This run uses the ASAP7 PDK with modified .lib files. The gates' delay, capacitance and power values were changed, so the results differ from those of the original ASAP7. The other PDK files (.lef, .gds, wire RC) are unchanged.

File: src/rtl/spi_arb_pkg.sv
// Shared types and defaults for the SPI bus arbiter: FSM state encoding and one-hot helper.
package spi_arb_pkg;

  localparam int N_REQ_DEF   = 3;
  localparam int DW_DEF      = 16;
  localparam int TO_CYC_DEF  = 100000;
  localparam int GAP_CYC_DEF = 16;
  localparam int MAX_REQ     = 32;

  typedef enum logic [4:0] {
    IDLE = 5'b00001,
    LOAD = 5'b00010,
    RUN  = 5'b00100,
    DONE = 5'b01000,
    GAP  = 5'b10000
  } state_t;

  function automatic logic [MAX_REQ-1:0] onehot(input int idx);
    return {{(MAX_REQ-1){1'b0}}, 1'b1} << idx;
  endfunction

endpackage

File: src/rtl/spi_bus_arbiter_if.sv
// Link between the arbiter and the single SPI master: word/count/start out, readback and done back.
interface spi_bus_arbiter_if #(
  parameter int N_REQ = 3,
  parameter int DW    = 16
);
  logic [DW-1:0]    o_dat_in;
  logic             o_opt_start;
  logic [7:0]       o_opt_cnt;
  logic [N_REQ-1:0] o_cs_sel;
  logic [7:0]       i_dat_out;
  logic             i_dat_vaild;
  logic             i_spi_done;

  modport master (
    output o_dat_in, o_opt_start, o_opt_cnt, o_cs_sel,
    input  i_dat_out, i_dat_vaild, i_spi_done
  );

  modport slave (
    input  o_dat_in, o_opt_start, o_opt_cnt, o_cs_sel,
    output i_dat_out, i_dat_vaild, i_spi_done
  );
endinterface

File: src/rtl/spi_bus_arbiter_rr_arbiter.sv
// Combinational round-robin pick: first set request at or after i_ptr, wrapping at N_REQ.
module rr_arbiter
  import spi_arb_pkg::*;
#(
  parameter int N_REQ = N_REQ_DEF,
  parameter int IW    = (N_REQ > 1) ? $clog2(N_REQ) : 1
) (
  input  logic [N_REQ-1:0] i_req,
  input  logic [IW-1:0]    i_ptr,
  output logic [N_REQ-1:0] o_gnt,
  output logic [IW-1:0]    o_idx
);

  logic [2*N_REQ-1:0] w_dbl;
  logic [N_REQ-1:0]   w_rot;
  logic               w_found;
  int                 w_off;
  int                 w_sum;
  logic [MAX_REQ-1:0] w_oh;

  // Rotating the doubled vector puts the pointer position at bit 0.
  assign w_dbl = {i_req, i_req} >> i_ptr;
  assign w_rot = w_dbl[N_REQ-1:0];

  always_comb begin
    w_found = 1'b0;
    w_off   = 0;
    for (int k = 0; k < N_REQ; k++) begin
      if (!w_found && w_rot[k]) begin
        w_found = 1'b1;
        w_off   = k;
      end
    end
  end

  always_comb begin
    w_sum = int'(i_ptr) + w_off;
    if (w_sum >= N_REQ) w_sum = w_sum - N_REQ;
  end

  assign w_oh  = onehot(w_sum);
  assign o_gnt = w_found ? w_oh[N_REQ-1:0] : '0;
  assign o_idx = IW'(w_sum);

endmodule

File: src/rtl/spi_bus_arbiter.sv
// Shares one SPI master among N_REQ controllers: round-robin grant, timeout watchdog, idle gap.
// Grant 1 cycle after request, start 1 cycle later; back in IDLE GAP_CYC+2 cycles after done.
module spi_bus_arbiter
  import spi_arb_pkg::*;
#(
  parameter int N_REQ   = N_REQ_DEF,
  parameter int DW      = DW_DEF,
  parameter int TO_CYC  = TO_CYC_DEF,
  parameter int GAP_CYC = GAP_CYC_DEF
) (
  input  logic                sys_clk,
  input  logic                rst_n,
  input  logic [N_REQ-1:0]    i_req,
  input  logic [N_REQ*DW-1:0] i_req_dat,
  input  logic [N_REQ*8-1:0]  i_req_cnt,
  output logic [N_REQ-1:0]    o_gnt,
  output logic [N_REQ-1:0]    o_done,
  output logic [N_REQ-1:0]    o_err,
  output logic [7:0]          o_rd_dat,
  output logic [N_REQ-1:0]    o_rd_vld,
  output logic                o_busy,
  spi_bus_arbiter_if.master   spi
);

  localparam int IW = (N_REQ > 1) ? $clog2(N_REQ) : 1;
  localparam int TW = $clog2(TO_CYC + 1);
  localparam int GW = $clog2(GAP_CYC + 2);

  state_t           r_state, w_state;
  logic [IW-1:0]    r_ptr, w_ptr, r_win, w_win;
  logic [N_REQ-1:0] r_gnt, w_gnt, r_done, w_done, r_err, w_err, r_rd_vld, w_rd_vld;
  logic [DW-1:0]    r_dat, w_dat;
  logic [7:0]       r_cnt, w_cnt, r_rd_dat, w_rd_dat;
  logic             r_start, w_start;
  logic [TW-1:0]    r_to, w_to;
  logic [GW-1:0]    r_gap, w_gap;
  logic [N_REQ-1:0] w_arb_gnt;
  logic [IW-1:0]    w_arb_idx;

  rr_arbiter #(.N_REQ(N_REQ), .IW(IW)) u_rr (
    .i_req (i_req),
    .i_ptr (r_ptr),
    .o_gnt (w_arb_gnt),
    .o_idx (w_arb_idx)
  );

  always_ff @(posedge sys_clk or negedge rst_n) begin
    if (!rst_n) begin
      r_state  <= IDLE;
      r_ptr    <= '0;
      r_win    <= '0;
      r_gnt    <= '0;
      r_done   <= '0;
      r_err    <= '0;
      r_rd_vld <= '0;
      r_dat    <= '0;
      r_cnt    <= '0;
      r_rd_dat <= '0;
      r_start  <= 1'b0;
      r_to     <= '0;
      r_gap    <= '0;
    end else begin
      r_state  <= w_state;
      r_ptr    <= w_ptr;
      r_win    <= w_win;
      r_gnt    <= w_gnt;
      r_done   <= w_done;
      r_err    <= w_err;
      r_rd_vld <= w_rd_vld;
      r_dat    <= w_dat;
      r_cnt    <= w_cnt;
      r_rd_dat <= w_rd_dat;
      r_start  <= w_start;
      r_to     <= w_to;
      r_gap    <= w_gap;
    end
  end

  always_comb begin
    w_state  = r_state;
    w_ptr    = r_ptr;
    w_win    = r_win;
    w_gnt    = r_gnt;
    w_done   = '0;
    w_err    = '0;
    w_rd_vld = '0;
    w_dat    = r_dat;
    w_cnt    = r_cnt;
    w_rd_dat = r_rd_dat;
    w_start  = r_start;
    w_to     = r_to;
    w_gap    = r_gap;
    unique case (r_state)
      IDLE: begin
        if (|i_req) begin
          w_win   = w_arb_idx;
          w_gnt   = w_arb_gnt;
          w_dat   = i_req_dat[int'(w_arb_idx)*DW +: DW];
          w_cnt   = i_req_cnt[int'(w_arb_idx)*8 +: 8];
          w_state = LOAD;
        end
      end
      LOAD: begin
        w_start = 1'b1;
        w_to    = '0;
        w_state = RUN;
      end
      RUN: begin
        if (spi.i_dat_vaild) begin
          w_rd_vld = r_gnt;
          w_rd_dat = spi.i_dat_out;
        end
        w_to = r_to + TW'(1);
        // A done arriving on the expiry cycle still counts as a clean completion.
        if (spi.i_spi_done) begin
          w_start = 1'b0;
          w_done  = r_gnt;
          w_state = DONE;
        end else if (r_to == TW'(TO_CYC - 1)) begin
          w_start = 1'b0;
          w_done  = r_gnt;
          w_err   = r_gnt;
          w_state = DONE;
        end
      end
      DONE: begin
        w_gnt   = '0;
        w_ptr   = (r_win == IW'(N_REQ - 1)) ? '0 : r_win + IW'(1);
        w_gap   = '0;
        w_state = GAP;
      end
      GAP: begin
        w_gap = r_gap + GW'(1);
        if (r_gap == GW'(GAP_CYC)) w_state = IDLE;
      end
      default: w_state = IDLE;
    endcase
  end

  assign o_gnt           = r_gnt;
  assign o_done          = r_done;
  assign o_err           = r_err;
  assign o_rd_vld        = r_rd_vld;
  assign o_rd_dat        = r_rd_dat;
  assign o_busy          = (r_state != IDLE);
  assign spi.o_dat_in    = r_dat;
  assign spi.o_opt_start = r_start;
  assign spi.o_opt_cnt   = r_cnt;
  assign spi.o_cs_sel    = r_gnt;

endmodule
File: src/flat_wrapper.sv
// flat-port wrapper written by rule: the top's interface ports become plain ports
module spi_bus_arbiter_flat import spi_arb_pkg::*;
#(
  parameter int N_REQ   = N_REQ_DEF,
  parameter int DW      = DW_DEF,
  parameter int TO_CYC  = TO_CYC_DEF,
  parameter int GAP_CYC = GAP_CYC_DEF
)
  (sys_clk, rst_n, i_req, i_req_dat, i_req_cnt, o_gnt, o_done, o_err, o_rd_dat, o_rd_vld, o_busy, spi_o_dat_in, spi_o_opt_start, spi_o_opt_cnt, spi_o_cs_sel, spi_i_dat_out, spi_i_dat_vaild, spi_i_spi_done);
  spi_bus_arbiter_if #(.N_REQ(N_REQ), .DW(DW)) spi_i ();
  input  logic sys_clk;
  input  logic rst_n;
  input  logic [N_REQ-1:0] i_req;
  input  logic [N_REQ*DW-1:0] i_req_dat;
  input  logic [N_REQ*8-1:0] i_req_cnt;
  output logic [N_REQ-1:0] o_gnt;
  output logic [N_REQ-1:0] o_done;
  output logic [N_REQ-1:0] o_err;
  output logic [7:0] o_rd_dat;
  output logic [N_REQ-1:0] o_rd_vld;
  output logic o_busy;
  output wire logic [$bits(spi_i.o_dat_in)-1:0] spi_o_dat_in;
  output wire logic [$bits(spi_i.o_opt_start)-1:0] spi_o_opt_start;
  output wire logic [$bits(spi_i.o_opt_cnt)-1:0] spi_o_opt_cnt;
  output wire logic [$bits(spi_i.o_cs_sel)-1:0] spi_o_cs_sel;
  input wire logic [$bits(spi_i.i_dat_out)-1:0] spi_i_dat_out;
  input wire logic [$bits(spi_i.i_dat_vaild)-1:0] spi_i_dat_vaild;
  input wire logic [$bits(spi_i.i_spi_done)-1:0] spi_i_spi_done;
  assign spi_o_dat_in = spi_i.o_dat_in;
  assign spi_o_opt_start = spi_i.o_opt_start;
  assign spi_o_opt_cnt = spi_i.o_opt_cnt;
  assign spi_o_cs_sel = spi_i.o_cs_sel;
  assign spi_i.i_dat_out = spi_i_dat_out;
  assign spi_i.i_dat_vaild = spi_i_dat_vaild;
  assign spi_i.i_spi_done = spi_i_spi_done;
  spi_bus_arbiter #(.N_REQ(N_REQ), .DW(DW), .TO_CYC(TO_CYC), .GAP_CYC(GAP_CYC)) u_core (.sys_clk(sys_clk), .rst_n(rst_n), .i_req(i_req), .i_req_dat(i_req_dat), .i_req_cnt(i_req_cnt), .o_gnt(o_gnt), .o_done(o_done), .o_err(o_err), .o_rd_dat(o_rd_dat), .o_rd_vld(o_rd_vld), .o_busy(o_busy), .spi(spi_i));
endmodule
File: config.mk
export PLATFORM = asap7
export DESIGN_NAME = spi_bus_arbiter_flat
export DESIGN_NICKNAME = d
export VERILOG_FILES = /design/src/rtl/spi_arb_pkg.sv /design/src/rtl/spi_bus_arbiter_if.sv /design/src/rtl/spi_bus_arbiter_rr_arbiter.sv /design/src/rtl/spi_bus_arbiter.sv /design/src/flat_wrapper.sv
export SDC_FILE = /design/constraint.sdc
export NUM_CORES = 1
export LEC_CHECK = 0
export ABC_AREA = 1
export BC_NLDM_LIB_FILES = /design/modified/asap7sc7p5t_AO_RVT_FF_nldm_211120.lib /design/modified/asap7sc7p5t_INVBUF_RVT_FF_nldm_220122.lib /design/modified/asap7sc7p5t_OA_RVT_FF_nldm_211120.lib /design/modified/asap7sc7p5t_SIMPLE_RVT_FF_nldm_211120.lib /design/modified/asap7sc7p5t_SEQ_RVT_FF_nldm_220123.lib
export BUFFER_PORTS_ARGS = -buffer_cell BUFx2_ASAP7_75t_R
export CAP_MARGIN = 20
export CORE_AREA = 1 1 12.6 12.8
export CORNER = BC
export CTS_BUF_LIST = BUFx2_ASAP7_75t_R
export CTS_CLUSTER_SIZE = 24
export DETAILED_ROUTE_END_ITERATION = 6
export DIE_AREA = 0 0 13.6 13.8
export PLACE_DENSITY = 0.87
export SYNTH_ARGS = -nofsm -noshare
export SYNTH_HDL_FRONTEND = slang
export SYNTH_SLANG_ARGS = --single-unit
File: constraint.sdc
# times in ps, capacitances in fF
create_clock -name sys_clk -period 215 [get_ports sys_clk]
set_input_delay 32.25 -clock sys_clk [delete_from_list [all_inputs] [get_ports sys_clk]]
set_output_delay 32.25 -clock sys_clk [all_outputs]
set_load 1 [all_outputs]
File: asap7_excerpts/config.mk
# From asap7/config.mk (excerpt)
# The design's config.mk overrides what is set with ?=.
export DONT_USE_CELLS          = *x1p*_ASAP7* *xp*_ASAP7*
export DONT_USE_CELLS          += SDF* ICG*
export IO_PLACER_H             ?= M4
export IO_PLACER_V             ?= M5
export MIN_ROUTING_LAYER       ?= M2
export MIN_CLK_ROUTING_LAYER   ?= M4
export MAX_ROUTING_LAYER       ?= M7
File: asap7_excerpts/tech.lef
# From asap7/lef/asap7_tech_1x_201209.lef (excerpt)
LAYER M2
  TYPE ROUTING ;
  DIRECTION HORIZONTAL ;
  WIDTH 0.018 ;
  PITCH 0.045 0.036 ;
END M2
LAYER M3
  TYPE ROUTING ;
  DIRECTION VERTICAL ;
  PITCH 0.036 ;
  WIDTH 0.018 ;
END M3
LAYER M4
  TYPE ROUTING ;
  DIRECTION HORIZONTAL ;
  PITCH 0.048 ;
  WIDTH 0.024 ;
END M4
LAYER M5
  TYPE ROUTING ;
  DIRECTION VERTICAL ;
  PITCH 0.048 ;
  WIDTH 0.024 ;
END M5
LAYER M6
  TYPE ROUTING ;
  DIRECTION HORIZONTAL ;
  PITCH 0.064 ;
  WIDTH 0.032 ;
END M6
LAYER M7
  TYPE ROUTING ;
  DIRECTION VERTICAL ;
  PITCH 0.064 ;
  WIDTH 0.032 ;
  TYPE ROUTING ;
  DIRECTION VERTICAL ;
END M7
# From asap7/lef/asap7sc7p5t_28_R_1x_220121a.lef (excerpt)
SITE asap7sc7p5t
  CLASS CORE ;
  SIZE 0.054 BY 0.270 ;
END asap7sc7p5t
File: asap7_excerpts/setRC.tcl
# From asap7/setRC.tcl (excerpt)
# Resistance in kohm and capacitance in fF, per um of wire. Final timing uses extracted values instead.
set_layer_rc -layer M2 -resistance 4.62311E-02 -capacitance 1.84542E-01
set_layer_rc -layer M3 -resistance 3.63251E-02 -capacitance 1.53955E-01
set_layer_rc -layer M4 -resistance 2.03083E-02 -capacitance 1.89434E-01
set_layer_rc -layer M5 -resistance 1.93005E-02 -capacitance 1.71593E-01
set_layer_rc -layer M6 -resistance 1.18619E-02 -capacitance 1.76146E-01
set_layer_rc -layer M7 -resistance 1.25311E-02 -capacitance 1.47030E-01
set_wire_rc -signal -resistance 3.23151E-02 -capacitance 1.73323E-01
set_wire_rc -clock -resistance 5.13971E-02 -capacitance 1.44549E-01
File: asap7_excerpts/modified/cells.lib
/* Modified .lib (not the original ASAP7 values) */
/* Excerpt of the modified library that the flow read. It holds, for a selection of cell families,
   the type with the most total area after synthesis of the first run. It also covers part of the
   worst setup path after layout of the first run. Some of that path's arcs have their delay table,
   with only the index points near the path's slews and loads. Further tables are examples, with
   their first few index points only. Units and nominal conditions, the same in each file, are given
   once. Everything else is left out. */
/* /design/modified/asap7sc7p5t_AO_RVT_FF_nldm_211120.lib (modified) */
library (asap7sc7p5t_AO_RVT_FF_nldm_211120) {
  delay_model : table_lookup;
  capacitive_load_unit (1,ff);
  leakage_power_unit : "1pW";
  time_unit : "1ps";
  voltage_unit : "1V";
  input_threshold_pct_fall : 50;
  input_threshold_pct_rise : 50;
  nom_voltage : 0.77;
  output_threshold_pct_fall : 50;
  output_threshold_pct_rise : 50;
  slew_lower_threshold_pct_fall : 10;
  slew_lower_threshold_pct_rise : 10;
  slew_upper_threshold_pct_fall : 90;
  slew_upper_threshold_pct_rise : 90;
  lu_table_template (delay_template_7x7_x1) {
    variable_1 : input_net_transition;
    variable_2 : total_output_net_capacitance;
  }
  cell (AOI21x1_ASAP7_75t_R) {
    area : 0.11664;
    leakage_power () {
      value : 104.222;
    }
    pin (Y) {
      direction : output;
      function : "(!A1 * !B) + (!A2 * !B)";
      timing () {
        related_pin : "A1";
        timing_sense : negative_unate;
        timing_type : combinational;
        cell_rise (delay_template_7x7_x1) {
          index_1 ("5, 10, 20");
          index_2 ("0.72, 1.44, 2.88, 5.76");
          values ( \
            "4.9731, 6.37491, 9.06393, 14.3105", \
            "5.72283, 7.14892, 9.8658, 15.1428", \
            "6.76002, 8.4414, 11.4514, 16.7877" \
          );
        }
      }
    }
    pin (A1) {
      direction : input;
      capacitance : 1.42576;
    }
    pin (A2) {
      direction : input;
      capacitance : 1.25324;
    }
    pin (B) {
      direction : input;
      capacitance : 1.42786;
    }
  }
}
/* /design/modified/asap7sc7p5t_INVBUF_RVT_FF_nldm_220122.lib (modified) */
library (asap7sc7p5t_INVBUF_RVT_FF_nldm_211120) {
  lu_table_template (delay_template_7x7_x1) {
    variable_1 : input_net_transition;
    variable_2 : total_output_net_capacitance;
  }
  cell (BUFx12f_ASAP7_75t_R) {
    area : 0.26244;
    leakage_power () {
      value : 647.106;
    }
    pin (Y) {
      direction : output;
      function : "A";
    }
    pin (A) {
      direction : input;
      capacitance : 2.78387;
    }
  }
  cell (BUFx6f_ASAP7_75t_R) {
    area : 0.1458;
    pin (Y) {
      direction : output;
      function : "A";
      timing () {
        related_pin : "A";
        timing_sense : positive_unate;
        timing_type : combinational;
        cell_fall (delay_template_7x7_x1) {
          index_1 ("5, 10, 20");
          index_2 ("2.88, 5.76, 11.52");
          values ( \
            "8.04685, 9.17217, 11.0633", \
            "9.22192, 10.339, 12.244", \
            "11.344, 12.4784, 14.3485" \
          );
        }
      }
    }
    pin (A) {
      direction : input;
      capacitance : 1.42648;
    }
  }
  cell (INVx1_ASAP7_75t_R) {
    area : 0.04374;
    leakage_power () {
      value : 27.0714;
    }
    pin (Y) {
      direction : output;
      function : "!A";
    }
    pin (A) {
      direction : input;
      capacitance : 0.608507;
    }
  }
  cell (INVx3_ASAP7_75t_R) {
    area : 0.0729;
    pin (Y) {
      direction : output;
      function : "!A";
      timing () {
        related_pin : "A";
        timing_sense : negative_unate;
        timing_type : combinational;
        cell_fall (delay_template_7x7_x1) {
          index_1 ("5, 10");
          index_2 ("2.88, 5.76");
          values ( \
            "4.38377, 6.30099", \
            "5.50252, 7.6491" \
          );
        }
      }
    }
    pin (A) {
      direction : input;
      capacitance : 1.74391;
    }
  }
}
/* /design/modified/asap7sc7p5t_OA_RVT_FF_nldm_211120.lib (modified) */
library (asap7sc7p5t_OA_RVT_FF_nldm_211120) {
  lu_table_template (delay_template_7x7_x1) {
    variable_1 : input_net_transition;
    variable_2 : total_output_net_capacitance;
  }
  cell (OAI21x1_ASAP7_75t_R) {
    area : 0.11664;
    leakage_power () {
      value : 88.8274;
    }
    pin (Y) {
      direction : output;
      function : "(!A1 * !A2) + (!B)";
      timing () {
        related_pin : "A2";
        timing_sense : negative_unate;
        timing_type : combinational;
        cell_rise (delay_template_7x7_x1) {
          index_1 ("10, 20");
          index_2 ("0.72, 1.44, 2.88");
          values ( \
            "8.79694, 10.7015, 14.4116", \
            "10.6223, 12.7978, 16.8088" \
          );
        }
      }
    }
    pin (A1) {
      direction : input;
      capacitance : 1.30117;
    }
    pin (A2) {
      direction : input;
      capacitance : 1.13287;
    }
    pin (B) {
      direction : input;
      capacitance : 1.44783;
    }
  }
}
/* /design/modified/asap7sc7p5t_SIMPLE_RVT_FF_nldm_211120.lib (modified) */
library (asap7sc7p5t_SIMPLE_RVT_FF_nldm_250407) {
  lu_table_template (delay_template_7x7) {
    variable_1 : input_net_transition;
    variable_2 : total_output_net_capacitance;
  }
  power_lut_template (power_template_7x7) {
    variable_1 : input_transition_time;
    variable_2 : total_output_net_capacitance;
  }
  cell (AND3x1_ASAP7_75t_R) {
    area : 0.08748;
    cell_leakage_power : 61.2582;
    leakage_power () {
      value : 61.2582;
    }
    pin (Y) {
      direction : output;
      function : "(A * B * C)";
      timing () {
        related_pin : "A";
        timing_sense : positive_unate;
        timing_type : combinational;
        cell_rise (delay_template_7x7) {
          index_1 ("5, 10, 20");
          index_2 ("0.72, 1.44");
          values ( \
            "15.0723, 17.522", \
            "16.2739, 18.7099", \
            "18.6558, 21.1046" \
          );
        }
      }
    }
    pin (A) {
      direction : input;
      capacitance : 0.764387;
    }
    pin (B) {
      direction : input;
      capacitance : 0.716563;
    }
    pin (C) {
      direction : input;
      capacitance : 0.755138;
    }
  }
  cell (NAND2x1_ASAP7_75t_R) {
    area : 0.08748;
    cell_leakage_power : 121.218;
    leakage_power () {
      value : 121.218;
    }
    pin (Y) {
      direction : output;
      function : "(!A) + (!B)";
      timing () {
        related_pin : "A";
        timing_sense : negative_unate;
        timing_type : combinational;
        cell_fall (delay_template_7x7) {
          index_1 ("10, 20");
          index_2 ("0.72, 1.44, 2.88");
          values ( \
            "5.80878, 7.29086, 9.93774", \
            "6.79189, 8.50149, 11.5227" \
          );
        }
      }
      internal_power () {
        related_pin : "B";
        rise_power (power_template_7x7) {
          index_1 ("5, 10");
          index_2 ("0.72, 1.44, 2.88");
          values ( \
            "0.406617, 0.444564, 0.479285", \
            "0.370859, 0.403782, 0.442076" \
          );
        }
      }
    }
    pin (A) {
      direction : input;
      capacitance : 1.13293;
    }
    pin (B) {
      direction : input;
      capacitance : 1.13458;
    }
  }
  cell (NOR2x1_ASAP7_75t_R) {
    area : 0.08748;
    cell_leakage_power : 79.3601;
    leakage_power () {
      value : 79.3601;
    }
    pin (Y) {
      direction : output;
      function : "(!A * !B)";
      internal_power () {
        related_pin : "B";
        rise_power (power_template_7x7) {
          index_1 ("5, 10");
          index_2 ("0.72, 1.44");
          values ( \
            "0.65271, 0.667794", \
            "0.635939, 0.648449" \
          );
        }
      }
    }
    pin (A) {
      direction : input;
      capacitance : 1.27464;
    }
    pin (B) {
      direction : input;
      capacitance : 1.2919;
    }
  }
  cell (NOR2x2_ASAP7_75t_R) {
    area : 0.1458;
    pin (Y) {
      direction : output;
      function : "(!A * !B)";
      timing () {
        related_pin : "A";
        timing_sense : negative_unate;
        timing_type : combinational;
        cell_rise (delay_template_7x7) {
          index_1 ("5, 10, 20");
          index_2 ("1.44, 2.88, 5.76");
          values ( \
            "4.71249, 6.04295, 8.6408", \
            "5.54173, 6.91849, 9.53214", \
            "6.61253, 8.25937, 11.16" \
          );
        }
      }
    }
    pin (A) {
      direction : input;
      capacitance : 2.46672;
    }
    pin (B) {
      direction : input;
      capacitance : 2.6051;
    }
  }
  cell (OR5x1_ASAP7_75t_R) {
    area : 0.11664;
    cell_leakage_power : 78.6523;
    leakage_power () {
      value : 78.6523;
    }
    pin (Y) {
      direction : output;
      function : "(A) + (B) + (C) + (D) + (E)";
      timing () {
        related_pin : "A";
        timing_sense : positive_unate;
        timing_type : combinational;
        cell_rise (delay_template_7x7) {
          index_1 ("5, 10");
          index_2 ("0.72, 1.44");
          values ( \
            "9.72632, 11.4641", \
            "10.9588, 12.6963" \
          );
        }
      }
    }
    pin (A) {
      direction : input;
      capacitance : 0.646768;
    }
    pin (B) {
      direction : input;
      capacitance : 0.595625;
    }
    pin (C) {
      direction : input;
      capacitance : 0.59334;
    }
    pin (D) {
      direction : input;
      capacitance : 0.593803;
    }
    pin (E) {
      direction : input;
      capacitance : 0.64028;
    }
  }
  cell (TIEHIx1_ASAP7_75t_R) {
    area : 0.04374;
    cell_leakage_power : 0.752416;
    leakage_power () {
      value : 0.752416;
    }
    pin (H) {
      direction : output;
      function : "1";
    }
  }
  cell (XOR2x2_ASAP7_75t_R) {
    area : 0.16038;
    cell_leakage_power : 178.224;
    leakage_power () {
      value : 178.224;
    }
    pin (Y) {
      direction : output;
      function : "(A * !B) + (!A * B)";
      timing () {
        related_pin : "A";
        timing_sense : non_unate;
        timing_type : combinational;
        cell_fall (delay_template_7x7) {
          index_1 ("10, 20");
          index_2 ("1.44, 2.88, 5.76");
          values ( \
            "14.1992, 16.002, 18.9666", \
            "16.4295, 18.2227, 21.1854" \
          );
        }
      }
    }
    pin (A) {
      direction : input;
      capacitance : 0.995826;
    }
    pin (B) {
      direction : input;
      capacitance : 1.08174;
    }
  }
}
/* /design/modified/asap7sc7p5t_SEQ_RVT_FF_nldm_220123.lib (modified) */
library (asap7sc7p5t_SEQ_RVT_FF_nldm_220123) {
  lu_table_template (delay_template_7x7) {
    variable_1 : input_net_transition;
    variable_2 : total_output_net_capacitance;
  }
  power_lut_template (passive_power_template_7x1) {
    variable_1 : input_transition_time;
  }
  cell (DFFASRHQNx1_ASAP7_75t_R) {
    area : 0.37908;
    leakage_power () {
      value : 215.458;
    }
    pin (QN) {
      direction : output;
      function : "IQN";
      timing () {
        related_pin : "CLK";
        timing_sense : non_unate;
        timing_type : rising_edge;
        cell_fall (delay_template_7x7) {
          index_1 ("10, 20");
          index_2 ("0.72, 1.44, 2.88, 5.76");
          values ( \
            "36.5324, 40.2988, 46.3627, 55.6079", \
            "39.2225, 42.9829, 49.0551, 58.3008" \
          );
        }
      }
    }
    pin (CLK) {
      direction : input;
      capacitance : 0.447805;
      internal_power () {
        when : "(!D * !RESETN * !SETN * !QN)";
        rise_power (passive_power_template_7x1) {
          index_1 ("5, 10, 20");
          values ( \
            "0.324465, 0.31977, 0.315223" \
          );
        }
      }
    }
    pin (D) {
      direction : input;
      capacitance : 0.554852;
    }
    pin (RESETN) {
      direction : input;
      capacitance : 0.714589;
    }
    pin (SETN) {
      direction : input;
      capacitance : 1.03637;
    }
    ff (IQN,IQNN) {
      clear : "!SETN";
      clocked_on : "CLK";
      next_state : "!D";
      preset : "!RESETN";
    }
  }
}
Results with the modified .lib:
# After elaboration in Yosys (flattened, before gate mapping)
# Cells that the tools add are included.
[totals] word_cells=75 out_inout_bits=49 register_bits=76 in_bits=87
[classes] add_sub_neg=5 order_cmp=1 n_eq_ne=12 reduce_logical=13 mux=27 shifts=4
[ops] cell="32-bit 2-to-1 mux" count=2
[ops] cell="48-bit by 7-bit indexed part select with 16-bit output" count=1
[ops] cell="17-bit one-hot mux with 2 select lines" count=1
[ops] cell="3-bit by 32-bit adder with 32-bit output" count=1
[ops] cell="32-bit by 3-bit >= comparator with 1-bit output, second input constant" count=1
[ops] cell="1-bit by 32-bit << shifter with 3-bit output, first input constant" count=1
[ops] cell="32-bit by 3-bit subtractor with 32-bit output, second input constant" count=1
[ops] cell="3-bit 2-to-1 mux" count=9
[ops] cell="5-bit one-hot mux with 5 select lines" count=1
[ops] cell="24-bit by 6-bit indexed part select with 8-bit output" count=1
[ops] cell="5-bit 2-to-1 mux" count=4
[ops] cell="17-bit by 1-bit adder with 17-bit output, second input constant" count=1
[ops] cell="17-bit equality test, second input constant" count=1
[ops] cell="5-bit equality test, second input constant" count=2
[ops] cell="5-bit one-hot mux with 2 select lines" count=1
[ops] cell="2-bit AND reduction" count=4
[ops] cell="1-bit 2-to-1 mux" count=6
[ops] cell="3-bit one-hot mux with 2 select lines" count=1
[ops] cell="2-bit nonzero test" count=3
[ops] cell="6-bit by 2-bit right shift with 3-bit output" count=1
[ops] cell="5-bit by 1-bit adder with 5-bit output, second input constant" count=1
[ops] cell="5-bit by 1-bit equality test with 1-bit output, second input constant" count=1
[ops] cell="5-bit by 2-bit equality test with 1-bit output, second input constant" count=1
[ops] cell="5-bit by 3-bit equality test with 1-bit output, second input constant" count=1
[ops] cell="other kinds (12)" count=15

# Longest topological paths before layout
# Gate-level depths: netlist of the first run.
[depth] depth_word=15 depth_mapped=13 ltp_nobuf=12

# By module
# A second synthesis of the first run with hierarchy kept.
[hier_totals] hier_cells=549 hier_area_um2=71.559
[modules_own_cells] mod="spi_bus_arbiter" cells_each=495 instances=1 area_per_inst_um2=65.785
[modules_own_cells] mod="rr_arbiter" cells_each=54 instances=1 area_per_inst_um2=5.774

# Least setup slack after synthesis of the first run
# OpenSTA, ideal clock, no wires.
[synth_path] path_type="register to register" start="register u_core.r_ptr[0]" end="register u_core.r_dat[10], in the netlist u_core.spi.o_dat_in[10]" arrival_time_ps=179.0 setup_slack_ps=21.6 stages_incl_launch_ff=13 required_time_ps=200.7 setup_time_ps=14.3 synth_period_minus_slack_ps=193.4 cell_sequence="DFFASRHQNx1 > BUFx12f > NAND2x1 > AOI21x1 > NOR2x1 > NOR2x2 > XOR2x1 > AOI21x1 > INVx1 > AOI21x1 > BUFx6f > AOI21x1 > OAI21x1"
[synth_between] elab_chain_cells=12 word_cells_on_any_way=14
[synth_lines] item="from (decl)" line="spi_bus_arbiter.sv:30" source="logic [IW-1:0] r_ptr, w_ptr, r_win, w_win;"
[synth_lines] item="from (signal assigned)" line="spi_bus_arbiter.sv:64" source="r_ptr <= w_ptr;"
[synth_lines] item="6-bit by 2-bit right shift with 3-bit output" line="spi_bus_arbiter_rr_arbiter.sv:22" source="assign w_dbl = {i_req, i_req} >> i_ptr;"
[synth_lines] item="1-bit 2-to-1 mux" line="spi_bus_arbiter_rr_arbiter.sv:29" source="if (!w_found && w_rot[k]) begin"
[synth_lines] item="1-bit logical NOT" line="spi_bus_arbiter_rr_arbiter.sv:29"
[synth_lines] item="1-bit logical AND" line="spi_bus_arbiter_rr_arbiter.sv:29"
[synth_lines] item="1-bit 2-to-1 mux" line="spi_bus_arbiter_rr_arbiter.sv:29"
[synth_lines] item="1-bit logical NOT" line="spi_bus_arbiter_rr_arbiter.sv:29"
[synth_lines] item="1-bit logical AND" line="spi_bus_arbiter_rr_arbiter.sv:29"
[synth_lines] item="32-bit 2-to-1 mux" line="spi_bus_arbiter_rr_arbiter.sv:29"
[synth_lines] item="3-bit by 32-bit adder with 32-bit output *" line="spi_bus_arbiter_rr_arbiter.sv:37" source="w_sum = int'(i_ptr) + w_off;"
[synth_lines] item="32-bit by 3-bit subtractor with 32-bit output / 32-bit by 3-bit >= comparator with 1-bit output (equally long branches)" line="spi_bus_arbiter_rr_arbiter.sv:38" source="if (w_sum >= N_REQ) w_sum = w_sum - N_REQ;"
[synth_lines] item="32-bit 2-to-1 mux *" line="spi_bus_arbiter_rr_arbiter.sv:38"
[synth_lines] item="48-bit by 7-bit indexed part select with 16-bit output *" line="spi_bus_arbiter.sv:98" source="w_dat = i_req_dat[int'(w_arb_idx)*DW +: DW];"
[synth_lines] item="to (signal assigned)" line="spi_bus_arbiter.sv:70" source="r_dat <= w_dat;"
[synth_lines] item="to (decl)" line="spi_bus_arbiter.sv:32" source="logic [DW-1:0] r_dat, w_dat;"
# Mark *: on every way between the ends. The rest lies on a longest branch, timed or not.
# A chain may end at the register's enable or synchronous reset.

# Final worst setup path of the first run
# Ends and elaborated chain as after synthesis.

# Cells and area after synthesis of the first run, for the excerpt's cell types
[synth_cell_usage] cell="DFFASRHQNx1" count=76 area_um2=28.810
[synth_cell_usage] cell="NAND2x1" count=69 area_um2=6.036
[synth_cell_usage] cell="NOR2x1" count=68 area_um2=5.949
[synth_cell_usage] cell="INVx1" count=123 area_um2=5.380
[synth_cell_usage] cell="AOI21x1" count=43 area_um2=5.016
[synth_cell_usage] cell="NOR2x2" count=25 area_um2=3.645
[synth_cell_usage] cell="OAI21x1" count=26 area_um2=3.033
[synth_cell_usage] cell="AND3x1" count=20 area_um2=1.750
[synth_cell_usage] cell="BUFx12f" count=4 area_um2=1.050
[synth_cell_usage] cell="XOR2x2" count=4 area_um2=0.642
[synth_cell_usage] cell="OR5x1" count=4 area_um2=0.467
[synth_cell_usage] cell="BUFx6f" count=2 area_um2=0.292
[synth_cell_usage] cell="INVx3" count=2 area_um2=0.146
[synth_cell_usage] cell="TIEHIx1" count=1 area_um2=0.044
[synth_cell_usage] cell="other types (23)" count=99 area_um2=9.871
[synth_cell_usage] cell="all cells" count=566 area_um2=72.127

# Worst setup path after layout of the first run, arc by arc
# Extracted parasitics: loads include the wires, and delays are computed at the effective capacitance, not at the whole load.
[layout_launch] path_type="register to register" launch_clock_arrival_ps=31.1
[layout_arcs] cell="DFFASRHQNx1" pins="CLK to QN" edges="rise to fall" wire_delay_in_ps=0.0 input_slew_ps=16.2 load_fF=1.50 arc_delay_ps=42.2 out_arrival_ps=73.3
[layout_arcs] cell="BUFx6f" pins="A to Y" edges="fall to fall" wire_delay_in_ps=0.1 input_slew_ps=18.7 load_fF=9.65 arc_delay_ps=13.2 out_arrival_ps=86.6
[layout_arcs] cell="BUFx6f" pins="A to Y" edges="fall to fall" wire_delay_in_ps=0.8 input_slew_ps=9.0 load_fF=6.04 arc_delay_ps=10.1 out_arrival_ps=97.4
[layout_arcs] cell="NOR2x2" pins="A to Y" edges="fall to rise" wire_delay_in_ps=0.3 input_slew_ps=6.2 load_fF=1.79 arc_delay_ps=5.2 out_arrival_ps=103.0
[layout_arcs] cell="INVx3" pins="A to Y" edges="rise to fall" wire_delay_in_ps=0.1 input_slew_ps=7.4 load_fF=3.65 arc_delay_ps=5.3 out_arrival_ps=108.4
[layout_arcs] cell="NAND2x2" pins="A to Y" edges="fall to rise" wire_delay_in_ps=0.2 input_slew_ps=7.1 load_fF=3.63 arc_delay_ps=10.1 out_arrival_ps=118.7
[layout_arcs] cell="INVx2" pins="A to Y" edges="rise to fall" wire_delay_in_ps=0.3 input_slew_ps=14.3 load_fF=1.46 arc_delay_ps=5.3 out_arrival_ps=124.3
[layout_arcs] cell="AOI21x1" pins="A1 to Y" edges="fall to rise" wire_delay_in_ps=0.1 input_slew_ps=6.2 load_fF=3.72 arc_delay_ps=10.6 out_arrival_ps=135.0
[layout_arcs] cell="INVx2" pins="A to Y" edges="rise to fall" wire_delay_in_ps=0.5 input_slew_ps=21.0 load_fF=2.94 arc_delay_ps=8.5 out_arrival_ps=143.9
[layout_arcs] cell="AOI21x1" pins="A1 to Y" edges="fall to rise" wire_delay_in_ps=0.1 input_slew_ps=10.5 load_fF=2.04 arc_delay_ps=8.3 out_arrival_ps=152.3
[layout_arcs] cell="XOR2x2" pins="A to Y" edges="rise to fall" wire_delay_in_ps=0.2 input_slew_ps=12.7 load_fF=5.11 arc_delay_ps=18.7 out_arrival_ps=171.3
[layout_arcs] cell="BUFx10" pins="A to Y" edges="fall to fall" wire_delay_in_ps=0.2 input_slew_ps=12.9 load_fF=44.60 arc_delay_ps=14.8 out_arrival_ps=186.3
[layout_arcs] cell="NAND2x2" pins="A to Y" edges="fall to rise" wire_delay_in_ps=13.1 input_slew_ps=45.7 load_fF=1.64 arc_delay_ps=15.7 out_arrival_ps=215.1
[layout_arcs] cell="NAND2x1" pins="A to Y" edges="rise to fall" wire_delay_in_ps=0.3 input_slew_ps=16.2 load_fF=1.33 arc_delay_ps=7.7 out_arrival_ps=223.2
[layout_arcs] cell="OAI21x1" pins="A2 to Y" edges="fall to rise" wire_delay_in_ps=0.1 input_slew_ps=14.1 load_fF=0.60 arc_delay_ps=9.2 out_arrival_ps=232.5
[layout_capture] arrival_time_ps=232.6 required_time_ps=234.6 setup_slack_ps=2.0

Results with the modified .lib:
==> results.py, run 1 <==
metrics = {
    "status": {
        "status": "completed",
    },
    "placed_design": {
        "dp_hpwl_um": 1170,
        "io_buffers": 135,
        "place.gp.congestion": 0.570,
    },
    "routing": {
        "wl_per_cell_um": 1.68,
        "avgViaCountPerCell": 6.14,
        "drt_iter0_markers": 100,
        "detail_route.first_pass.iterations": 3,
        "routed_wl_um": 1470,
        "drc": 0,
        "ant_nets": 0,
        "dr.max_layer_used": "M5",
        "wl_m3_um": 775,
        "wl_m4_um": 152,
        "via_count": 5385,
        "drt-m2-wl_um": 459,
    },
    "hold_path": {
        "hp-class": "input port to flop",
    },
    "timing": {
        "fin_skew_ps": 3.31,
        "report.final.slew_viol_count": 0,
        "hold_ws_ps": 4.71,
        "hold_viol": 0,
        "final.setup.tns_ps": 0,
        "fmax_mhz": 4700,
        "worst_slew_pin_slew_ps": 66.9,
        "finalCritPeriodShare": 0.991,
        "max_slew_margin": 0.791,
        "min_period_ps": 213,
        "setup_viol": 0,
        "grt_setup_unrepaired": "false",
    },
    "global_routing": {
        "overflow": 0,
        "grt_max_degree": 52,
        "grt_pass1_wl_um": 2380,
        "grt_pass1_vias": 5331,
        "track_usage": 0.0977,
    },
    "die": {
        "core_um2": 134,
        "ioPinCount": 136,
        "dieArea_um2": 188,
        "die_h_um": 13.8,
        "rows": 43,
        "start_util": 0.538,
        "chipWidth_um": 13.6,
    },
    "yosys": {
        "synth_seq_cells": 76,
        "syn_avg_cell_area_um2": 0.127,
        "syn_area_um2": 72.1,
        "seq_area_frac_synth": 0.399,
        "synth_cell_types": 37,
        "postSynthCellCount": 566,
        "synth_warnings": 1,
    },
    "power": {
        "p_leak_nw": 57.3,
        "power_density_mw_per_mm2": 39200,
        "vdd_drop_max_uv": 19900,
    },
    "clock_tree": {
        "cts_root_buf": "BUFx2",
        "numCtsBuffers": 9,
        "clk_latency_ps": 32,
        "clock_path_buffers": 2,
        "clk_pin_slew_ps": 19,
        "cts_tree": "built",
        "clock-sinks": 76,
        "cts-htree-levels": 3,
    },
    "critical_path": {
        "cp_max_fo": 20,
        "crit_type": "flop to flop",
        "cp-start-kind": "flop",
        "endpoint_kind": "flop",
        "cp.arrival_ps": 233,
        "worstPathRequired_ps": 235,
    },
    "flow_run": {
        "drv_cap": 0,
    },
    "cells_and_area": {
        "regArea_um2": 28.8,
        "finalCoreUtilization": 0.663,
        "synthToLayoutAreaGrowth_pct": 23.4,
        "num-nets-final": 873,
        "drive_gt1_frac": 0.306,
        "fillers": 687,
        "multiInputGateArea_um2": 34.8,
        "n_antenna_cell": 0,
    },
}
Yosys cell counts:
cell,instances,area share
AND2x2,6,0.0073
AND3x1,20,0.024
AND3x2,1,0.0014
AND4x1,6,0.0085
AND5x1,1,0.0016
AO21x1,24,0.029
AO22x1,3,0.0055
AO31x2,1,0.0032
AO32x1,6,0.0097
AOI21x1,43,0.070
AOI22x1,3,0.0061
BUFx12f,4,0.015
BUFx2,10,0.010
BUFx3,2,0.0024
BUFx4f,5,0.0081
BUFx6f,2,0.0040
DFFASRHQNx1,76,0.40
INVx1,123,0.075
INVx2,8,0.0065
INVx3,2,0.0020
INVx4,1,0.0012
NAND2x1,69,0.084
NAND2x2,4,0.0081
NAND3x1,1,0.0022
NOR2x1,68,0.082
NOR2x2,25,0.051
OA211x2,1,0.0016
OA21x2,8,0.011
OAI21x1,26,0.042
OR2x2,1,0.0012
OR3x1,1,0.0012
OR4x1,4,0.0057
OR5x1,4,0.0065
TIEHIx1,1,0.00061
XNOR2x1,1,0.0024
XOR2x1,1,0.0024
XOR2x2,4,0.0089
cell families (layout without fill, tap and decap cells):
logic type             count (synthesis)  in the layout  synth area share
AO/OA/AOI/OAI                        115            115             0.178
XOR/XNOR                               6              6            0.0137
buffers and inverters                157            307             0.124
flip-flops                            76             76             0.399
other                                  1             76          0.000606
AND/OR/NAND/NOR                      211            211             0.285
power by group:
group / internal, mW / switching [mW] / leakage, nW
Sequential: 0.650 / 0.130 / 9.24
Combinational: 1.07 / 1.34 / 47.3
Clock: 0.128 / 0.174 / 0.796
cell usage in the layout (no fill, tap or decap), types with 7 or more instances in the layout:
cell,netlist,final
AND3x1,20,20
AO21x1,24,24
AOI21x1,43,43
BUFx2,10,148
BUFx3,2,13
BUFx6f,2,7
DFFASRHQNx1,76,76
INVx1,123,124
INVx2,8,9
NAND2x1,69,61
NAND2x2,4,12
NOR2x1,68,68
NOR2x2,25,25
OA21x2,8,8
OAI21x1,26,26
TIEHIx1,1,76
stage by stage:
| step | area, um2 | cells | total power [mW] | setup slack, ps |
|---|---|---|---|---|
| 5_1_grt | 89.0 | 877 | 3.61 | 2.25 |
| 4_1_cts | 87.9 | 871 | 3.40 | 7.01 |
| 6_report | 89.0 | 877 | 3.49 | 2.02 |
| 3_5_place_dp | 86.7 | 855 | 3.10 | 8.74 |
| 3_3_place_gp | 86.7 | 855 | 3.06 | 14.0 |
| 2_1_floorplan | 75.4 | 641 | 2.86 | 21.6 |
timing repair:
action	in CTS	in global routing
resized for setup	0	10
setup buffers	0	5
setup endpoints to repair	0	15
endpoints found under the hold margin	0	2
hold buffers	0	1
routing by layer:
metal  track usage  vias up
M1               -     2097
M2           0.196     2856
M3           0.206      342
M4          0.0326       90
M5          0.0443        0
M6               0        0
M7               0        -
final timing paths:
check,start,to,slack (ps),cells after the start
setup / recovery,u_core.r_ptr[0]$_DFFE_PN0P_,u_core.spi.o_dat_in[10]$_DFFE_PN0P_,2,14
hold / removal,i_req_cnt[22],u_core.spi.o_opt_cnt[6]$_DFFE_PN0P_,5,3
setup reg to reg,u_core.r_ptr[0]$_DFFE_PN0P_,u_core.spi.o_dat_in[10]$_DFFE_PN0P_,2,14
hold reg to reg,u_core.o_rd_dat[1]$_DFFE_PN0P_,u_core.o_rd_dat[1]$_DFFE_PN0P_,41,2
max in group asynchronous,rst_n,u_core.r_state[0]$_DFFE_PN1P_,146,3
min in group asynchronous,rst_n,u_core.o_rd_dat[6]$_DFFE_PN0P_,7,2
critical path, cell delays in order, from the launching register on:
cell         delay [ps]
DFFASRHQNx1          42
BUFx6f               13
BUFx6f               10
NOR2x2                5
INVx3                 5
NAND2x2              10
INVx2                 5
AOI21x1              11
INVx2                 9
AOI21x1               8
XOR2x2               19
BUFx10               15
NAND2x2              16
NAND2x1               8
OAI21x1               9
sequential cells by signal (all words and copies together) (netlist names):
name                    flops
u_core.o_err                3
u_core.spi.o_opt_start      1
u_core.o_rd_vld             3
u_core.o_done               3
u_core.o_rd_dat             8
u_core.spi.o_opt_cnt        8
u_core.r_to                17
u_core.r_ptr                2
u_core.r_win                2
u_core.r_gap                5
u_core.r_state              5
u_core.spi.o_dat_in        16
u_core.o_gnt                3
final cells by class:
class,instances,share of cell area
timing repair buffer,157,0.138
sequential,76,0.324
clock inverter,4,0.00311
tie,76,0.0374
multi-input combinational,332,0.391
clock buffer,12,0.00983
tap,86,0.0282
inverter,134,0.0685
(Power assumes the default switching activity.)
==> run 2, diff against run 1 <==
- HOLD_SLACK_MARGIN: default -> 10.0
- SKIP_LAST_GASP: default -> 1
Results with the modified .lib:
==> run 2 against run 1 <==
The flow now finishes with violations (setup timing). Sequential power is essentially flat. Non-clock buffer count grew 58. Maximum frequency shrank 3.7%. First-iteration DRC count grew 34%. Power grew 8.1%. Count of clock-buffer cells in the layout is the same. Final area grew 4.8%. Critical path type unchanged.
==> results.py, run 2 (synthesis gave the netlist of run 1 again) <==
metrics = {
    "status": {
        "status": "finished, violations left",
        "failed_checks": "setup timing",
    },
    "routing": {
        "via_count": 5736,
        "ant_nets": 0,
        "wl_m4_um": 176,
        "wl_per_cell_um": 1.70,
        "detail_route.first_pass.iterations": 4,
        "routed_wl_um": 1590,
        "drc": 0,
        "avgViaCountPerCell": 6.13,
        "drt_iter0_markers": 134,
        "drt-m2-wl_um": 471,
        "wl_m3_um": 832,
    },
    "clock_tree": {
        "clk_pin_slew_ps": 18,
        "clock-sinks": 76,
        "clock_path_buffers": 2,
        "clk_latency_ps": 32,
        "cts-htree-levels": 3,
        "cts_root_buf": "BUFx2",
        "numCtsBuffers": 9,
        "cts_tree": "built",
    },
    "cells_and_area": {
        "num-nets-final": 931,
        "drive_gt1_frac": 0.350,
        "synthToLayoutAreaGrowth_pct": 29.3,
        "final_cell_mix": "BUFx2, INVx1, DFFASRHQNx1, TIEHIx1, NOR2x1",
        "layout_commonest_cell": "BUFx2",
        "regMostFlops": "u_core.r_to",
        "n_antenna_cell": 0,
        "fillers": 606,
        "fin_cells": 935,
        "finalCoreUtilization": 0.695,
        "largest_register_ffs": 17,
    },
    "timing": {
        "grt_setup_unrepaired": "true",
        "fmax_mhz": 4520,
        "final.setup.tns_ps": -21.0,
        "worst_slew_pin_slew_ps": 66.9,
        "finalCritPeriodShare": 1.03,
        "setup_ws_ps": -6.18,
        "hold_viol": 0,
        "max_slew_margin": 0.791,
        "fin_skew_ps": 3.32,
        "setup_viol": 7,
        "report.final.slew_viol_count": 0,
        "min_period_ps": 221,
    },
    "die": {
        "dieArea_um2": 188,
        "core_um2": 134,
        "die_h_um": 13.8,
        "chipWidth_um": 13.6,
        "start_util": 0.538,
        "rows": 43,
        "ioPinCount": 136,
    },
    "critical_path": {
        "crit_type": "flop to flop",
        "cp.arrival_ps": 241,
        "cp_max_fo": 17,
        "cp-start-kind": "flop",
        "endpoint_kind": "flop",
        "path_cells": "BUFx6f -> BUFx6f -> NOR2x2 -> INVx3 -> NAND2x2 -> INVx2 -> AOI21x1 -> INVx2 -> AOI21x1 -> XOR2x2 -> BUFx10 -> NAND2x1 -> NAND2x1 -> OAI21x1 -> BUFx2",
        "cpPeakStageDelay_ps": 44,
        "cp_slowest_cell": "DFFASRHQNx1",
        "worstPathRequired_ps": 235,
    },
    "global_routing": {
        "overflow": 0,
        "grt_max_degree": 52,
        "grt_pass1_wl_um": 2520,
        "grt_pass1_vias": 5646,
        "track_usage": 0.104,
    },
    "power": {
        "power_density_mw_per_mm2": 40400,
        "power_mw": 3.77,
        "p_leak_nw": 60.6,
        "vdd_drop_max_uv": 22100,
    },
    "placed_design": {
        "dp.cells": 855,
        "dp_hpwl_um": 1170,
        "place_ws_ps": 8.74,
        "io_buffers": 135,
        "place.gp.congestion": 0.570,
    },
    "flow_run": {
        "drv_cap": 0,
    },
    "hold_path": {
        "hp-class": "input port to flop",
    },
}
==> run 2: worst paths after layout <==
check	slack, ps	cells after the start	start	endpoint
max	-6	15	u_core.r_ptr[0]$_DFFE_PN0P_	u_core.spi.o_opt_cnt[2]$_DFFE_PN0P_
min	13	4	i_req_dat[42]	u_core.spi.o_dat_in[10]$_DFFE_PN0P_
max reg2reg	-6	15	u_core.r_ptr[0]$_DFFE_PN0P_	u_core.spi.o_opt_cnt[2]$_DFFE_PN0P_
min reg2reg	41	2	u_core.o_rd_dat[1]$_DFFE_PN0P_	u_core.o_rd_dat[1]$_DFFE_PN0P_
max in group asynchronous	141	4	rst_n	u_core.r_state[0]$_DFFE_PN1P_
min in group asynchronous	16	3	rst_n	u_core.o_rd_dat[5]$_DFFE_PN0P_
==> run 2: metal layers <==
layer / global-route usage / up-vias / part of all wire
M1: - / 2214 / -
M2: 0.202 / 3024 / 0.30
M3: 0.220 / 386 / 0.52
M4: 0.0341 / 108 / 0.11
M5: 0.0516 / 2 / 0.069
M6: 0 / 2 / 0
M7: 0 / - / 0
==> run 2: through the flow <==
stage | hold WS (ps) | area [um2]
6_report | 12.9 | 93.3
5_1_grt | 10.7 | 93.3
4_1_cts | 11.9 | 91.7
3_5_place_dp | 35.8 | 86.7
3_3_place_gp | 36.4 | 86.7
2_1_floorplan | 7.49 | 75.4
==> run 2: what timing repair did <==
item,CTS,global route
hold buffers,52,0
resized for setup,0,9
hold endpoints to repair,50,0
setup endpoints to repair,0,21
setup buffers,0,11
==> run 2: critical path, delay by kind of cell (launching register included) <==
| kind | cells | cell delay, ps |
|---|---|---|
| buf+inv | 7 | 69 |
| flops | 1 | 44 |
| simple gates | 4 | 35 |
| compound gates | 3 | 29 |
| xor+xnor | 1 | 20 |
==> run 2: area by class of cell <==
type                       count  area [um2]  area share
clock buffer                  12       0.875     0.00938
tie                           76        3.32      0.0356
clock inverter                 4       0.277     0.00297
multi-input combinational    332        34.7       0.372
inverter                     134        6.09      0.0653
sequential                    76        28.8       0.309
timing repair buffer         215        16.7       0.179
tap                           86        2.51      0.0269
==> run 2: power breakdown <==
| part | leakage [nW] | internal (mW) | switching (mW) | total, mW |
|---|---|---|---|---|
| combinational | 50.5 | 1.30 | 1.39 | 2.69 |
| clock | 0.796 | 0.128 | 0.174 | 0.302 |
| sequential | 9.24 | 0.651 | 0.131 | 0.782 |
| total | 60.6 | 2.08 | 1.69 | 3.77 |
==> run 3, diff against run 2 <==
- REMOVE_ABC_BUFFERS: default -> 1
- clock period: 215 -> 240 ps (I/O delays scaled with it)
Results with the modified .lib:
==> run 3 against run 2 <==
The flow now finishes without violations. Core utilization is 1.8 points lower. Maximum frequency decreased by 3.4%. Critical path depth down 2. Critical path type unchanged.
==> results.py, run 3 (synthesis gave the netlist of run 1 again) <==
metrics = {
    "power": {
        "vdd_drop_max_uv": 13600,
        "power_mw": 3.25,
        "p_leak_nw": 56.9,
        "power_density_mw_per_mm2": 35800,
    },
    "placed_design": {
        "place.gp.congestion": 0.564,
        "place_ws_ps": 28.3,
        "placed_cell_area_um2": 86.4,
        "io_buffers": 135,
        "dp.cells": 853,
        "dp_hpwl_um": 1160,
    },
    "die": {
        "dieArea_um2": 188,
        "core_um2": 134,
        "die_h_um": 13.8,
        "start_util": 0.538,
        "chipWidth_um": 13.6,
        "ioPinCount": 136,
        "rows": 43,
    },
    "clock_tree": {
        "numCtsBuffers": 9,
        "clock_path_buffers": 2,
        "cts_setup_buffers": 0,
        "clk_latency_ps": 32,
        "clock-sinks": 76,
        "cts-htree-levels": 3,
        "cts_root_buf": "BUFx2",
        "ctsResizeCount": 0,
        "clk_pin_slew_ps": 19,
        "cts_tree": "built",
        "cts_hold_buf": 39,
    },
    "flow_run": {
        "drv_cap": 0,
    },
    "timing": {
        "setup_ws_ps": 11.0,
        "setup_viol": 0,
        "grt_setup_unrepaired": "false",
        "report.final.slew_viol_count": 0,
        "worst_slew_pin_slew_ps": 125,
        "finalCritPeriodShare": 0.954,
        "max_slew_margin": 0.609,
        "final.setup.tns_ps": 0,
        "hold_viol": 0,
        "hold_ws_ps": 9.80,
        "min_period_ps": 229,
        "fmax_mhz": 4370,
        "fin_skew_ps": 2.92,
    },
    "global_routing": {
        "overflow": 0,
        "grt_pass1_vias": 5379,
        "track_usage": 0.101,
        "grt_max_degree": 52,
        "grt_pass1_wl_um": 2480,
    },
    "routing": {
        "drc": 0,
        "ant_nets": 0,
        "detail_route.first_pass.iterations": 4,
        "drt_iter0_markers": 156,
        "avgViaCountPerCell": 6.05,
        "via_count": 5546,
        "wl_per_cell_um": 1.66,
        "routed_wl_um": 1520,
    },
    "critical_path": {
        "cp-start-kind": "flop",
        "timing.rr.start": "u_core.r_ptr[0]$_DFFE_PN0P_",
        "cp.arrival_ps": 248,
        "endpoint_kind": "flop",
        "crit_type": "flop to flop",
        "worstPathRequired_ps": 259,
        "cp_max_fo": 18,
        "startpoint": "u_core.r_ptr[0]$_DFFE_PN0P_",
    },
    "hold_path": {
        "hp-class": "input port to async pin",
    },
    "cells_and_area": {
        "synthToLayoutAreaGrowth_pct": 26.0,
        "stdcell_area_um2": 90.9,
        "n_antenna_cell": 0,
        "regMostFlops": "u_core.r_to",
        "fin_cells": 916,
        "num-nets-final": 912,
        "finalCoreUtilization": 0.678,
        "largest_register_ffs": 17,
        "drive_gt1_frac": 0.327,
        "layout_commonest_cell": "BUFx2",
        "final_cell_mix": "BUFx2, INVx1, DFFASRHQNx1, TIEHIx1, NAND2x1",
    },
    "status": {
        "status": "completed",
    },
}
[run 3: cell types whose count changed in the layout (fill, tap and decap cells not counted), moves of 2 or more]
cell	previous run	this run
NAND2x2	9	4
NAND2x1	64	69
BUFx2	199	191
INVx1	124	126
BUFx3	19	10
BUFx6f	6	4
INVx4	4	1
INVx3	1	4
[run 3: worst paths after layout]
kind                       slack (ps)  cells after the start                             endpoint
setup / recovery                   11                     13  u_core.spi.o_dat_in[14]$_DFFE_PN0P_
max in group asynchronous         157                      2          u_core.r_win[1]$_DFFE_PN0P_
hold / removal                     10                      1           u_core.o_done[1]$_DFF_PN0_
hold reg to reg                    40                      2   u_core.spi.o_opt_start$_DFFE_PN0P_
min in group sys_clk               12                      3   u_core.spi.o_dat_in[4]$_DFFE_PN0P_
setup reg to reg                   11                     13  u_core.spi.o_dat_in[14]$_DFFE_PN0P_
[run 3: worst max-delay path: stages (launching register included)]
cell	delay, ps
DFFASRHQNx1	39
BUFx3	20
INVx3	14
NAND2x1	15
AOI21x1	7
NOR2x1	9
NOR2x2	9
XOR2x1	16
XOR2x2	19
BUFx6f	16
NAND2x1	13
NAND2x1	7
OAI21x1	9
BUFx2	9
[run 3: layer usage]
| layer | GRT usage | up-vias | wire length (um) |
|---|---|---|---|
| M7 | 0 | - | 0 |
| M6 | 0 | 0 | 0 |
| M5 | 0.0274 | 0 | 44 |
| M4 | 0.0479 | 51 | 215 |
| M3 | 0.198 | 404 | 748 |
| M2 | 0.224 | 2917 | 509 |
| M1 | - | 2174 | - |
[run 3: cell type report]
type / count / area, um2
clock inverter: 7 / 0.437
multi-input combinational: 332 / 34.4
tie: 76 / 3.32
fill: 641 / 43.3
sequential: 76 / 28.8
tap: 86 / 2.51
clock buffer: 9 / 0.656
inverter: 134 / 6.08
timing repair buffer: 196 / 14.7
[run 3: report_power, final]
group	leakage, nW	switching, mW	internal (mW)	total (mW)
clock	0.702	0.158	0.0969	0.254
combinational	47.0	1.22	1.08	2.30
sequential	9.24	0.118	0.583	0.701
